[src/rtl/upg_uart_loader.sv]
// UART programming loader: receives a 16-bit word count plus little-endian
// 32-bit words over 8N1 and writes them to consecutive memory word addresses.
module upg_uart_loader #(
  parameter int CLKS_PER_BIT = 87,
  parameter int ADDR_W       = 14
) (
  input  logic              upg_clk_i,
  input  logic              upg_rstn_i,
  input  logic              upg_rx_i,
  output logic              upg_wen_o,
  output logic [ADDR_W-1:0] upg_adr_o,
  output logic [31:0]       upg_dat_o,
  output logic              upg_done_o,
  output logic              upg_err_o
);

  localparam int CNT_W = $clog2(CLKS_PER_BIT);
  localparam int REM_W = ADDR_W + 1;
  localparam logic [CNT_W-1:0] HALF_M1 = CNT_W'(CLKS_PER_BIT / 2 - 1);
  localparam logic [CNT_W-1:0] FULL_M1 = CNT_W'(CLKS_PER_BIT - 1);

  typedef enum logic [2:0] {B_IDLE, B_START, B_DATA, B_STOP, B_BREAK} bit_state_t;
  typedef enum logic [1:0] {F_HDR0, F_HDR1, F_WORD, F_DONE} frm_state_t;

  logic             rx_meta_q, rx_sync_q;
  bit_state_t       bit_q, bit_d;
  logic [CNT_W-1:0] cnt_q, cnt_d;
  logic [2:0]       bit_idx_q, bit_idx_d;
  logic [7:0]       shift_q, shift_d;
  logic             byte_vld_q, byte_vld_d;
  logic             frm_err;

  frm_state_t       frm_q, frm_d;
  logic [7:0]       cnt_lo_q, cnt_lo_d;
  logic [REM_W-1:0] rem_q, rem_d;
  logic [1:0]       idx_q, idx_d;
  logic [23:0]      buf_q, buf_d;
  logic             wen_q, wen_d;
  logic [ADDR_W-1:0] adr_q, adr_d;
  logic [31:0]      dat_q, dat_d;
  logic             err_q, err_d;
  logic [15:0]      hdr_count;

  always_ff @(posedge upg_clk_i or negedge upg_rstn_i) begin
    if (!upg_rstn_i) begin
      rx_meta_q  <= 1'b1;
      rx_sync_q  <= 1'b1;
      bit_q      <= B_IDLE;
      cnt_q      <= '0;
      bit_idx_q  <= '0;
      shift_q    <= '0;
      byte_vld_q <= 1'b0;
      frm_q      <= F_HDR0;
      cnt_lo_q   <= '0;
      rem_q      <= '0;
      idx_q      <= '0;
      buf_q      <= '0;
      wen_q      <= 1'b0;
      adr_q      <= '0;
      dat_q      <= '0;
      err_q      <= 1'b0;
    end else begin
      rx_meta_q  <= upg_rx_i;
      rx_sync_q  <= rx_meta_q;
      bit_q      <= bit_d;
      cnt_q      <= cnt_d;
      bit_idx_q  <= bit_idx_d;
      shift_q    <= shift_d;
      byte_vld_q <= byte_vld_d;
      frm_q      <= frm_d;
      cnt_lo_q   <= cnt_lo_d;
      rem_q      <= rem_d;
      idx_q      <= idx_d;
      buf_q      <= buf_d;
      wen_q      <= wen_d;
      adr_q      <= adr_d;
      dat_q      <= dat_d;
      err_q      <= err_d;
    end
  end

  // Bit FSM. IDLE is only ever entered with the line high, so a low level
  // there is equivalent to a falling edge and also catches back-to-back starts.
  always_comb begin
    bit_d      = bit_q;
    cnt_d      = cnt_q;
    bit_idx_d  = bit_idx_q;
    shift_d    = shift_q;
    byte_vld_d = 1'b0;
    frm_err    = 1'b0;
    case (bit_q)
      B_IDLE: begin
        cnt_d = '0;
        if (!rx_sync_q) bit_d = B_START;
      end
      B_START: begin
        if (cnt_q == HALF_M1) begin
          cnt_d     = '0;
          bit_idx_d = '0;
          bit_d     = rx_sync_q ? B_IDLE : B_DATA;
        end else begin
          cnt_d = cnt_q + CNT_W'(1);
        end
      end
      B_DATA: begin
        if (cnt_q == FULL_M1) begin
          cnt_d     = '0;
          shift_d   = {rx_sync_q, shift_q[7:1]};
          bit_idx_d = bit_idx_q + 3'd1;
          if (bit_idx_q == 3'd7) bit_d = B_STOP;
        end else begin
          cnt_d = cnt_q + CNT_W'(1);
        end
      end
      B_STOP: begin
        if (cnt_q == FULL_M1) begin
          cnt_d = '0;
          if (rx_sync_q) begin
            byte_vld_d = 1'b1;
            bit_d      = B_IDLE;
          end else begin
            frm_err = 1'b1;
            bit_d   = B_BREAK;
          end
        end else begin
          cnt_d = cnt_q + CNT_W'(1);
        end
      end
      B_BREAK: begin
        if (rx_sync_q) bit_d = B_IDLE;
      end
      default: bit_d = B_IDLE;
    endcase
  end

  // shift_q holds the completed byte while byte_vld_q is high
  assign hdr_count = {shift_q, cnt_lo_q};

  always_comb begin
    frm_d    = frm_q;
    cnt_lo_d = cnt_lo_q;
    rem_d    = rem_q;
    idx_d    = idx_q;
    buf_d    = buf_q;
    wen_d    = 1'b0;
    adr_d    = adr_q;
    dat_d    = dat_q;
    err_d    = err_q | (frm_err && (frm_q != F_DONE));
    case (frm_q)
      F_HDR0: begin
        if (byte_vld_q) begin
          cnt_lo_d = shift_q;
          frm_d    = F_HDR1;
        end
      end
      F_HDR1: begin
        if (byte_vld_q) begin
          if (hdr_count == 16'd0) begin
            frm_d = F_DONE;
          end else if (32'(hdr_count) > (32'd1 << ADDR_W)) begin
            err_d = 1'b1;
            frm_d = F_HDR0;
          end else begin
            frm_d = F_WORD;
            adr_d = '0;
            idx_d = '0;
            rem_d = REM_W'(hdr_count);
          end
        end
      end
      F_WORD: begin
        if (wen_q) begin
          adr_d = adr_q + ADDR_W'(1);
          rem_d = rem_q - REM_W'(1);
          if (rem_q == REM_W'(1)) frm_d = F_DONE;
        end else if (byte_vld_q) begin
          if (idx_q == 2'd3) begin
            dat_d = {shift_q, buf_q};
            wen_d = 1'b1;
            idx_d = '0;
          end else begin
            buf_d = {shift_q, buf_q[23:8]};
            idx_d = idx_q + 2'd1;
          end
        end
      end
      F_DONE: ;
      default: frm_d = F_HDR0;
    endcase
  end

  assign upg_wen_o  = wen_q;
  assign upg_adr_o  = adr_q;
  assign upg_dat_o  = dat_q;
  assign upg_done_o = (frm_q == F_DONE);
  assign upg_err_o  = err_q;

endmodule

[config.mk]
export PLATFORM = asap7
export DESIGN_NAME = upg_uart_loader
export DESIGN_NICKNAME = d
export VERILOG_FILES = /design/src/rtl/upg_uart_loader.sv
export SDC_FILE = /design/constraint.sdc
export NUM_CORES = 1
export LEC_CHECK = 0
export BUFFER_PORTS_ARGS = -buffer_cell BUFx2_ASAP7_75t_R
export CORE_MARGIN = 2.5
export CORE_UTILIZATION = 55
export CORNER = TC
export DETAILED_ROUTE_END_ITERATION = 6
export PLACE_DENSITY = 0.72
export REMOVE_ABC_BUFFERS = 1
export SYNTH_ARGS = -nofsm -noshare
export SYNTH_HDL_FRONTEND = slang
export SYNTH_SLANG_ARGS = --single-unit
[constraint.sdc]
# times in ps, capacitances in fF
create_clock -name upg_clk_i -period 445 [get_ports upg_clk_i]
set_clock_uncertainty 10 [all_clocks]
set_input_delay 89 -clock upg_clk_i [delete_from_list [all_inputs] [get_ports upg_clk_i]]
set_output_delay 89 -clock upg_clk_i [all_outputs]
set_load 0.5 [all_outputs]
==> results of run 1 <==
==> sequential cells by signal, indices dropped and copies added (netlist names), 3 cells and up <==
signal and count:
buf_q 24, bit_q 3, cnt_q 7, rem_q 15, shift_q 8, upg_adr_o 14, cnt_lo_q 8, bit_idx_q 3
upg_dat_o 32
==> cell type report <==
type	count	area, sq um	share of cell area [%]
Tap cell	92	2.68	2.56
Multi-Input combinational cell	369	36.6	34.9
Timing Repair Buffer	62	4.86	4.63
Inverter	80	3.50	3.34
Clock buffer	27	4.83	4.60
Sequential cell	123	46.6	44.5
Tie cell	123	5.38	5.13
Clock inverter	4	0.306	0.292
==> what timing repair did <==
item	in CTS	in global routing
hold buffers	1	0
setup buffers	0	0
endpoints found under the hold margin	1	0
==> logic make-up after synthesis <==
logic type                share of synthesized area [%]
buffers and inverters                              6.62
other                                            0.0490
xor gates and xnor gates                          0.539
DFF                                                52.3
AOI/OAI and AO/OA                                  20.3
and+or+nand+nor                                    20.2
==> cell usage in the layout (no fill, tap or decap), drive strengths merged, types with 3 or more instances in the layout <==
| cell | instances |
|---|---|
| AND2 | 43 |
| AND3 | 20 |
| AND4 | 12 |
| AND5 | 7 |
| AO21 | 35 |
| AO32 | 8 |
| AOI21 | 37 |
| AOI22 | 7 |
| BUF | 89 |
| DFFASRHQN | 123 |
| INV | 84 |
| NAND2 | 63 |
| NOR2 | 12 |
| OA21 | 58 |
| OAI21 | 15 |
| OR2 | 8 |
| OR3 | 21 |
| OR4 | 8 |
| OR5 | 3 |
| TIEHI | 123 |
==> critical path, delay by kind of cell, from the launching register on <==
| family | cells | cell delay, ps |
|---|---|---|
| AOI/OAI and AO/OA | 3 | 78 |
| buffers and inverters | 2 | 84 |
| DFF | 1 | 82 |
| and+or+nand+nor | 2 | 90 |
==> path summary, 6_finish.rpt <==
kind | from | end | slack, ps | depth (start not counted)
min in group asynchronous | upg_rstn_i | upg_dat_o[4] | 12 | 1
max in group asynchronous | upg_rstn_i | upg_dat_o[3] | 284 | 2
worst min-delay path | upg_rx_i | rx_meta_q | 11 | 2
worst max-delay path | frm_q[0] | rem_q[3] | 67 | 7
worst min register to register | rx_meta_q | rx_sync_q | 37 | 1
worst max register to register | frm_q[0] | rem_q[3] | 67 | 7
==> per-layer routing <==
layer  GRT usage [%]  up-vias
M1                 -     2242
M2              14.2     3267
M3              12.6      328
M4              2.02       48
M5              1.43        0
M6                 0        0
M7                 0        -
==> synthesized netlist by cell type <==
master | instances | area share (%)
OA22x2 | 1 | 0.16
NOR2x1 | 12 | 1.2
AO22x1 | 1 | 0.15
AND2x2 | 43 | 4.2
AOI211x1 | 2 | 0.39
AO32x1 | 8 | 1.0
OA211x2 | 2 | 0.26
BUFx2 | 33 | 2.7
OR4x1 | 8 | 0.92
AO21x1 | 35 | 3.4
DFFASRHQNx1 | 123 | 52
TIEHIx1 | 1 | 0.049
INVx1 | 80 | 3.9
AND3x1 | 20 | 2.0
AND4x1 | 12 | 1.4
AOI22x1 | 7 | 1.1
NAND3x1 | 1 | 0.18
OR3x2 | 1 | 0.11
OA21x2 | 58 | 6.6
XNOR2x2 | 2 | 0.36
OAI22x1 | 2 | 0.33
AOI21x1 | 37 | 4.8
OR2x2 | 8 | 0.78
NAND2x1 | 63 | 6.2
OAI21x1 | 15 | 2.0
OR5x1 | 3 | 0.39
OR3x1 | 20 | 2.0
XOR2x2 | 1 | 0.18
AND5x1 | 7 | 0.92
==> power groups by stage <==
stage	logic (uW)	clock network, uW	registers (uW)
floorplan	34.5	0	194
global placement	43.8	0	194
detailed placement	44.2	0	195
CTS	44.6	352	190
global route	47.6	366	191
finish	44.7	349	190
==> stage by stage <==
stage,instances,cell area (sq um)
global route,880,105
detailed placement,848,99.6
CTS,880,105
finish,880,105
global placement,848,99.6
floorplan,695,92.1
==> out/metrics.csv, run 1 <==
metric;value;unit
status;finished, final reports clean;
number of core rows;46;
Max Cap Viol;0;
DR vias;5885;
Syn Inst Count;606;
slew margin rel.;38.7;%
worst vdd ir;2.31;mV
RSZ-0062 raised after global routing;false;
min-delay worst type;primary input to flip-flop;
crit end category;flip-flop;
Final Util;66.5;%
gr ovfl total;0;
sum of negative setup slack;0;ps
Die W;17.7;um
LEAKAGE;0.0866;uW
IO buf count;51;
Req. time, crit path;495;ps
Global Route Usage Sum;6.24;%
routed wl M3;820;um
max incr delay on CP;82;ps
Slew Viols, Final;0;
CTS sink count;123;
clk buf depth;2;
routed len/inst;1.83;um
area grow syn2layout;17.5;%
clock share of power;59.7;%
DPL Wire Length;1.17;mm
M4 WL;146;um
Syn. warnings;1;
slowest cell on the critical path;DFFASRHQNx1;
DP Worst Slack;73.7;ps
post-layout min period;378;ps
CTS Root Cell;BUFx4;
P per Cell Area;5570;nW/um^2
Die Span Y;17.7;um
# fillers;799;
worst-path maximum fanout;30;
I/O pin cnt;52;
f_max;2640;MHz
largest net degree at the start of global routing;55;
count of final setup violators;0;
first-pass GRT wire length;2.61;mm
Routed M2 length;616;um
die area;315;sq um
CP Cell Sequence;INVx1 > OR3x1 > OAI21x1 > AND3x1 > BUFx3 > OAI21x1 > AOI22x1;
switch share;27.6;%
final hold violation count;0;
DR DRC count;0;
Unique masters post-synth;29;
RePlAce Congestion;0.554;
Flop pwr share;32.6;%
ANT nets after route;0;
Setup CP Type;flip-flop to flip-flop;
post-synthesis register bit count;123;
final wirelength;1.61;mm
Reg clk slew, reported paths;15;ps
CP Launch Type;flip-flop;
share of post-route cells with drive strength above 1;26.5;%
NetSw;161;uW
setup ws final;66.7;ps
CTS tree;built;
TritonCTS Buffers;17;
part of the power in combinational logic;7.7;%
total power;584;uW
Hold Slack;11.2;ps
via/cell ratio;6.69;
Worst Path Arrival;428;ps
internal power;422;uW
Initial Util;56.6;%
vias in the first global route;5243;
period utilization;85.0;%
drt first pass iters;3;
netlist area before placement;89.2;sq um
clock latency on the worst-skew pair;87;ps
cts repair resizes;0;
Iter 0 DRT Violations;152;
Net count, final;779;
top layer used by detailed routing;M5;
floorplan core area;158;sq um
Max H-tree Level;4;
antenna cell count;0;
Worst Tran Pin Value;196;ps
Syn Area/Cell;0.147;sq um
cell mode on critical path;OAI21x1;
post-synthesis sequential area ratio;52.3;%
(Power assumes the default switching activity.)
==> run 2: changes to the inputs <==
--- a/config.mk
+++ b/config.mk
@@ -7,10 +7,10 @@
 export LEC_CHECK = 0
 export BUFFER_PORTS_ARGS = -buffer_cell BUFx2_ASAP7_75t_R
 export CORE_MARGIN = 2.5
-export CORE_UTILIZATION = 55
+export CORE_UTILIZATION = 47
 export CORNER = TC
 export DETAILED_ROUTE_END_ITERATION = 6
-export PLACE_DENSITY = 0.72
+export PLACE_DENSITY = 0.63
 export REMOVE_ABC_BUFFERS = 1
 export SYNTH_ARGS = -nofsm -noshare
 export SYNTH_HDL_FRONTEND = slang
==> run 2 against run 1 <==
Total power increased by 1.8%; clock power rose by 3%; via count is 1.9% higher; non-clock buffer count up 3.
==> out/metrics.csv, run 2 (same netlist as run 1, synthesis figures left out) <==
metric;value;unit;change
Slew Viols, Final;0;;unchanged
status;finished, final reports clean;;unchanged
final hold violation count;0;;unchanged
commonest cells after routing, fill and taps aside;DFFASRHQNx1, TIEHIx1, INVx1, NAND2x1, OA21x2;;unchanged
Reg2Reg Launch Point;frm_q[1];;was frm_q[0]
Initial Util;48.2;%;was 56.6%
Req. time, crit path;494;ps;was 495 ps
DPL Wire Length;1.23;mm;was 1.17 mm
Worst R2R Setup Slack;61;ps;was 67 ps
sum of negative setup slack;0;ps;unchanged
count of final setup violators;0;;unchanged
Global Route Usage Sum;6.10;%;was 6.24%
number of core rows;50;;was 46
worst reg2reg path depth;7;;unchanged
via/cell ratio;6.74;;was 6.69
Worst Path Arrival;433;ps;was 428 ps
drt first pass iters;2;;was 3
TritonCTS Buffers;17;;unchanged
worst vdd ir;2.30;mV;was 2.31 mV
hold path start;upg_rx_i;;unchanged
cts repair resizes;0;;unchanged
clock latency on the worst-skew pair;84;ps;was 87 ps
placed standard-cell area;100;sq um;was 99.6 sq um
# fillers;991;;was 799
hold depth;2;;unchanged
DR DRC count;0;;unchanged
RSZ-0062 raised after global routing;false;;unchanged
CTS sink count;123;;unchanged
Net count, final;782;;was 779
IO buf count;51;;unchanged
gr ovfl total;0;;unchanged
dpl cells;859;;was 848
Reg area;46.6;sq um;unchanged
share of post-route cells with drive strength above 1;26.7;%;was 26.5%
largest net degree at the start of global routing;55;;unchanged
Max H-tree Level;4;;unchanged
antenna cell count;0;;unchanged
CP Launch Type;flip-flop;;unchanged
period utilization;86.2;%;was 85.0%
Die W;18.8;um;was 17.7 um
area grow syn2layout;18.1;%;was 17.5%
CTS tree;built;;unchanged
P per Cell Area;5640;nW/um^2;was 5570 nW/um^2
area of the multi-input gates;36.6;sq um;unchanged
die area;353;sq um;was 315 sq um
CTS Root Cell;BUFx4;;unchanged
Iter 0 DRT Violations;97;;was 152
LEAKAGE;0.0873;uW;was 0.0866 uW
Worst Tran Pin Value;192;ps;was 196 ps
non-filler cells, final;890;;was 880
clk buf depth;2;;unchanged
Largest register FFs;32;;unchanged
worst-path maximum fanout;30;;unchanged
Hold Path End;rx_meta_q;;unchanged
crit end category;flip-flop;;unchanged
Reg clk slew, reported paths;15;ps;about the same
final instance area;105;sq um;about the same
post-layout min period;384;ps;was 378 ps
setup ws final;61.4;ps;was 66.7 ps
I/O pin cnt;52;;unchanged
Die Span Y;18.8;um;was 17.7 um
first-pass GRT wire length;2.77;mm;was 2.61 mm
DP Worst Slack;70.9;ps;was 73.7 ps
ANT nets after route;0;;unchanged
vias in the first global route;5404;;was 5,243
DR vias;5995;;was 5,885
RePlAce Congestion;0.539;;was 0.554
reg-to-reg endpoint;rem_q[4];;was rem_q[3]
Max Cap Viol;0;;unchanged
floorplan core area;185;sq um;was 158 sq um
final wirelength;1.71;mm;was 1.61 mm
Setup CP Type;flip-flop to flip-flop;;unchanged
routed len/inst;1.93;um;was 1.83 um
f_max;2610;MHz;was 2640 MHz
min-delay worst type;primary input to flip-flop;;unchanged
Hold Slack;13.3;ps;was 11.2 ps
slew margin rel.;39.9;%;was 38.7%
[run 2: cell types whose count changed in the layout (fill, tap and decap cells not counted), sizes merged]
cell / before / now
BUF: 89 / 92
INV: 84 / 83
[run 2: layer usage]
metal	wire length (um)	GRT usage, %
M7	0	0
M2	682	13.4
M6	0	0
M5	47	1.97
M3	881	12.5
M4	102	1.73
[run 2: timing repair]
| action | in CTS | in global routing |
|---|---|---|
| hold buffers | 1 | 0 |
| setup buffers | 0 | 0 |
| hold endpoints to repair | 1 | 0 |
[run 2: metrics by stage]
stage / power [uW] / util (%)
after floorplan: 228 / -
after global placement: 239 / 54.0
after detailed placement: 239 / 54.0
after CTS: 598 / 56.9
after global routing: 614 / 56.9
final: 595 / 56.9
[run 2: worst max path at each step]
| stage | endpoint | cells past startpoint | start | slack [ps] |
|---|---|---|---|---|
| 2_1_floorplan | upg_dat_o[0] | 5 | frm_q[1] | -101 |
| 3_3_place_gp | upg_adr_o[1] | 7 | frm_q[0] | 78 |
| 3_5_place_dp | upg_adr_o[1] | 7 | frm_q[0] | 71 |
| 4_1_cts | upg_adr_o[1] | 7 | frm_q[0] | 69 |
| 5_1_grt | rem_q[4] | 7 | frm_q[1] | 50 |
| 6_report | rem_q[4] | 7 | frm_q[1] | 61 |
[run 2: cell type report]
class / count / share of cell area [%]
Timing Repair Buffer: 65 / 4.80
Tap cell: 100 / 2.77
Clock inverter: 3 / 0.235
Sequential cell: 123 / 44.3
Tie cell: 123 / 5.11
Clock buffer: 27 / 4.73
Inverter: 80 / 3.32
Multi-Input combinational cell: 369 / 34.8
[run 2: critical path: stages (launching register included)]
cell         delay (ps)
DFFASRHQNx1          80
INVx1                47
NAND2x1              35
NAND2x1              35
AND3x1               30
BUFx3                46
OAI21x1              36
AOI22x1              22
[run 2: power by group]
group | switching (uW) | internal [uW] | leakage (uW)
Clock | 129 | 230 | 0.00760
Combinational | 29.2 | 15.8 | 0.0623
Sequential | 5.07 | 185 | 0.0174
==> run 3: changes to the inputs <==
--- a/config.mk
+++ b/config.mk
@@ -6,7 +6,7 @@
 export NUM_CORES = 1
 export LEC_CHECK = 0
 export BUFFER_PORTS_ARGS = -buffer_cell BUFx2_ASAP7_75t_R
-export CORE_MARGIN = 2.5
+export CORE_ASPECT_RATIO = 1.5
 export CORE_UTILIZATION = 47
 export CORNER = TC
 export DETAILED_ROUTE_END_ITERATION = 6
==> run 3 against run 2 <==
The run now ends with negative hold slack unresolved; non-clock buffer count is 3 lower; critical path depth is 1 lower; clock-buffer cell count is 6 lower; worst hold slack worse by 14 ps; critical path type unchanged.
==> out/metrics.csv, run 3 (same netlist as run 1, synthesis figures left out) <==
metric;value;unit;change
status;finished with violations;;was finished, final reports clean
failing checks;negative hold slack;;
Worst Tran Pin Value;183;ps;was 192 ps
Setup Fix Bufs, Post-CTS;0;;unchanged
worst-path maximum fanout;64;;was 30
CP Launch Type;flip-flop;;unchanged
Req. time, crit path;499;ps;was 494 ps
area grow syn2layout;18.9;%;was 18.1%
largest net degree at the start of global routing;65;;was 55
ANT nets after route;0;;unchanged
number of core rows;62;;was 50
DR vias;5909;;was 5,995
f_max;2540;MHz;was 2610 MHz
via/cell ratio;6.47;;was 6.74
commonest cells after routing, fill and taps aside;DFFASRHQNx1, TIEHIx1, INVx1, NAND2x1, OA21x2;;unchanged
Global Route Usage Sum;8.41;%;was 6.10%
RSZ-0062 raised after global routing;false;;unchanged
cts repair resizes;0;;unchanged
drt first pass iters;4;;was 2
Max Cap Viol;0;;unchanged
clk buf depth;2;;unchanged
floorplan core area;187;sq um;was 185 sq um
total power;584;uW;was 595 uW
Largest register FFs;32;;unchanged
LEAKAGE;0.0869;uW;was 0.0873 uW
RePlAce Congestion;0.532;;was 0.539
final hold violation count;1;;was 0
min-delay worst type;primary input to async pin;;was primary input to flip-flop
Hold Slack;-0.319;ps;was 13.3 ps
share of post-route cells with drive strength above 1;26.6;%;was 26.7%
count of final setup violators;0;;unchanged
CTS Root Cell;BUFx4;;unchanged
CTS sink count;123;;unchanged
slowest cell on the critical path;DFFASRHQNx1;;unchanged
first-pass GRT wire length;2.72;mm;was 2.77 mm
DPL Wire Length;1.20;mm;was 1.23 mm
I/O pin cnt;52;;unchanged
max incr delay on CP;79;ps;was 80 ps
routed len/inst;1.82;um;was 1.93 um
Max H-tree Level;4;;unchanged
P per Cell Area;5510;nW/um^2;was 5640 nW/um^2
Buf/Inv on CP;2;;unchanged
antenna cell count;0;;unchanged
TritonCTS Buffers;17;;unchanged
vias in the first global route;5734;;was 5,404
worst vdd ir;3.72;mV;was 2.30 mV
final wirelength;1.66;mm;was 1.71 mm
gr ovfl total;0;;unchanged
Die W;13.2;um;was 18.8 um
reg-to-reg endpoint;upg_dat_o[11];;was rem_q[4]
worst reg2reg path depth;6;;was 7
period utilization;88.3;%;was 86.2%
Initial Util;47.7;%;was 48.2%
post-layout min period;393;ps;was 384 ps
Reg clk slew, reported paths;15;ps;about the same
Worst R2R Setup Slack;52;ps;was 61 ps
Slew Viols, Final;0;;unchanged
Worst Path Arrival;447;ps;was 433 ps
Net count, final;779;;was 782
Setup CP Type;flip-flop to flip-flop;;unchanged
IO buf count;51;;unchanged
DR DRC count;0;;unchanged
Final Util;56.7;%;was 56.9%
CTS tree;built;;unchanged
cell mode on critical path;AND3x1;;was NAND2x1
clock latency on the worst-skew pair;85;ps;was 84 ps
# fillers;1013;;was 991
Iter 0 DRT Violations;125;;was 97
Reg2Reg Launch Point;frm_q[1];;unchanged
die area;250;sq um;was 353 sq um
slew margin rel.;42.9;%;was 39.9%
crit end category;flip-flop;;unchanged
Die Span Y;18.9;um;was 18.8 um
CP Cell Sequence;INVx1 > AND2x2 > AND3x1 > AND3x1 > BUFx6f > OA21x2;;was INVx1 > NAND2x1 > NAND2x1 > AND3x1 > BUFx3 > OAI21x1 > AOI22x1
Largest delay share family, worst path;simple AND/OR/NAND/NOR gates;;unchanged
## run 3: cell count changes in the layout (fill, tap and decap cells not counted), sizes merged
| cell | change |
|---|---|
| CKINVDC | +1 |
| INV | +7 |
| BUF | -9 |
## run 3: how the worst max path moves through the flow
stage,slack [ps],cells after the start,endpoint,startpoint
after floorplan,-101,5,upg_dat_o[0],frm_q[1]
after global placement,70,6,upg_dat_o[28],frm_q[1]
after detailed placement,66,6,upg_dat_o[10],frm_q[1]
after CTS,61,6,upg_dat_o[10],frm_q[1]
after global routing,42,6,upg_dat_o[11],frm_q[1]
final,52,6,upg_dat_o[11],frm_q[1]
## run 3: worst register-to-register path: stages (launching register included)
cell         delay [ps]
DFFASRHQNx1          79
INVx1                45
AND2x2               54
AND3x1               35
AND3x1               32
BUFx6f               45
OA21x2               72
## run 3: cell type report
cell class              instances  area [sq um]  area share (%)
tie cells                     123          5.38            5.07
clock buffers                  21          4.13            3.89
well taps                     124          3.62            3.41
multi-input cells             369          36.6            34.5
repair buffers                 62          4.97            4.69
inverters                      80          3.50            3.30
flip-flops and latches        123          46.6            44.0
clock inverters                11          1.21            1.14
## run 3: routing by layer
| metal | wire length, um | share of wire (%) | track usage (%) |
|---|---|---|---|
| M7 | 0 | 0 | 0 |
| M6 | 0 | 0 | 0 |
| M5 | 46 | 2.8 | 2.52 |
| M4 | 100 | 6.0 | 2.66 |
| M3 | 957 | 58 | 19.4 |
| M2 | 558 | 34 | 16.2 |
## run 3: per-stage QoR
stage | hold slack (ps) | std cells | setup TNS [ps] | setup WS (ps) | cell area [sq um]
6_report | -0.319 | 913 | 0 | 52.0 | 106
5_1_grt | 7.02 | 913 | 0 | 41.8 | 106
4_1_cts | 8.92 | 913 | 0 | 61.3 | 106
3_5_place_dp | 38.9 | 880 | 0 | 65.6 | 101
3_3_place_gp | 37.6 | 880 | 0 | 70.1 | 101
2_1_floorplan | 36.6 | 695 | -3526 | -101 | 92.1
## run 3: what timing repair did
action	in CTS	in global routing
endpoints found under the hold margin	1	0
hold buffers	1	0
endpoints found under the setup margin	0	0
## run 3: where the power goes
part | switching, uW | internal [uW] | leakage [uW]
Sequential | 5.36 | 185 | 0.0174
Combinational | 29.4 | 16.0 | 0.0622
Clock | 145 | 203 | 0.00731
Total | 180 | 404 | 0.0869
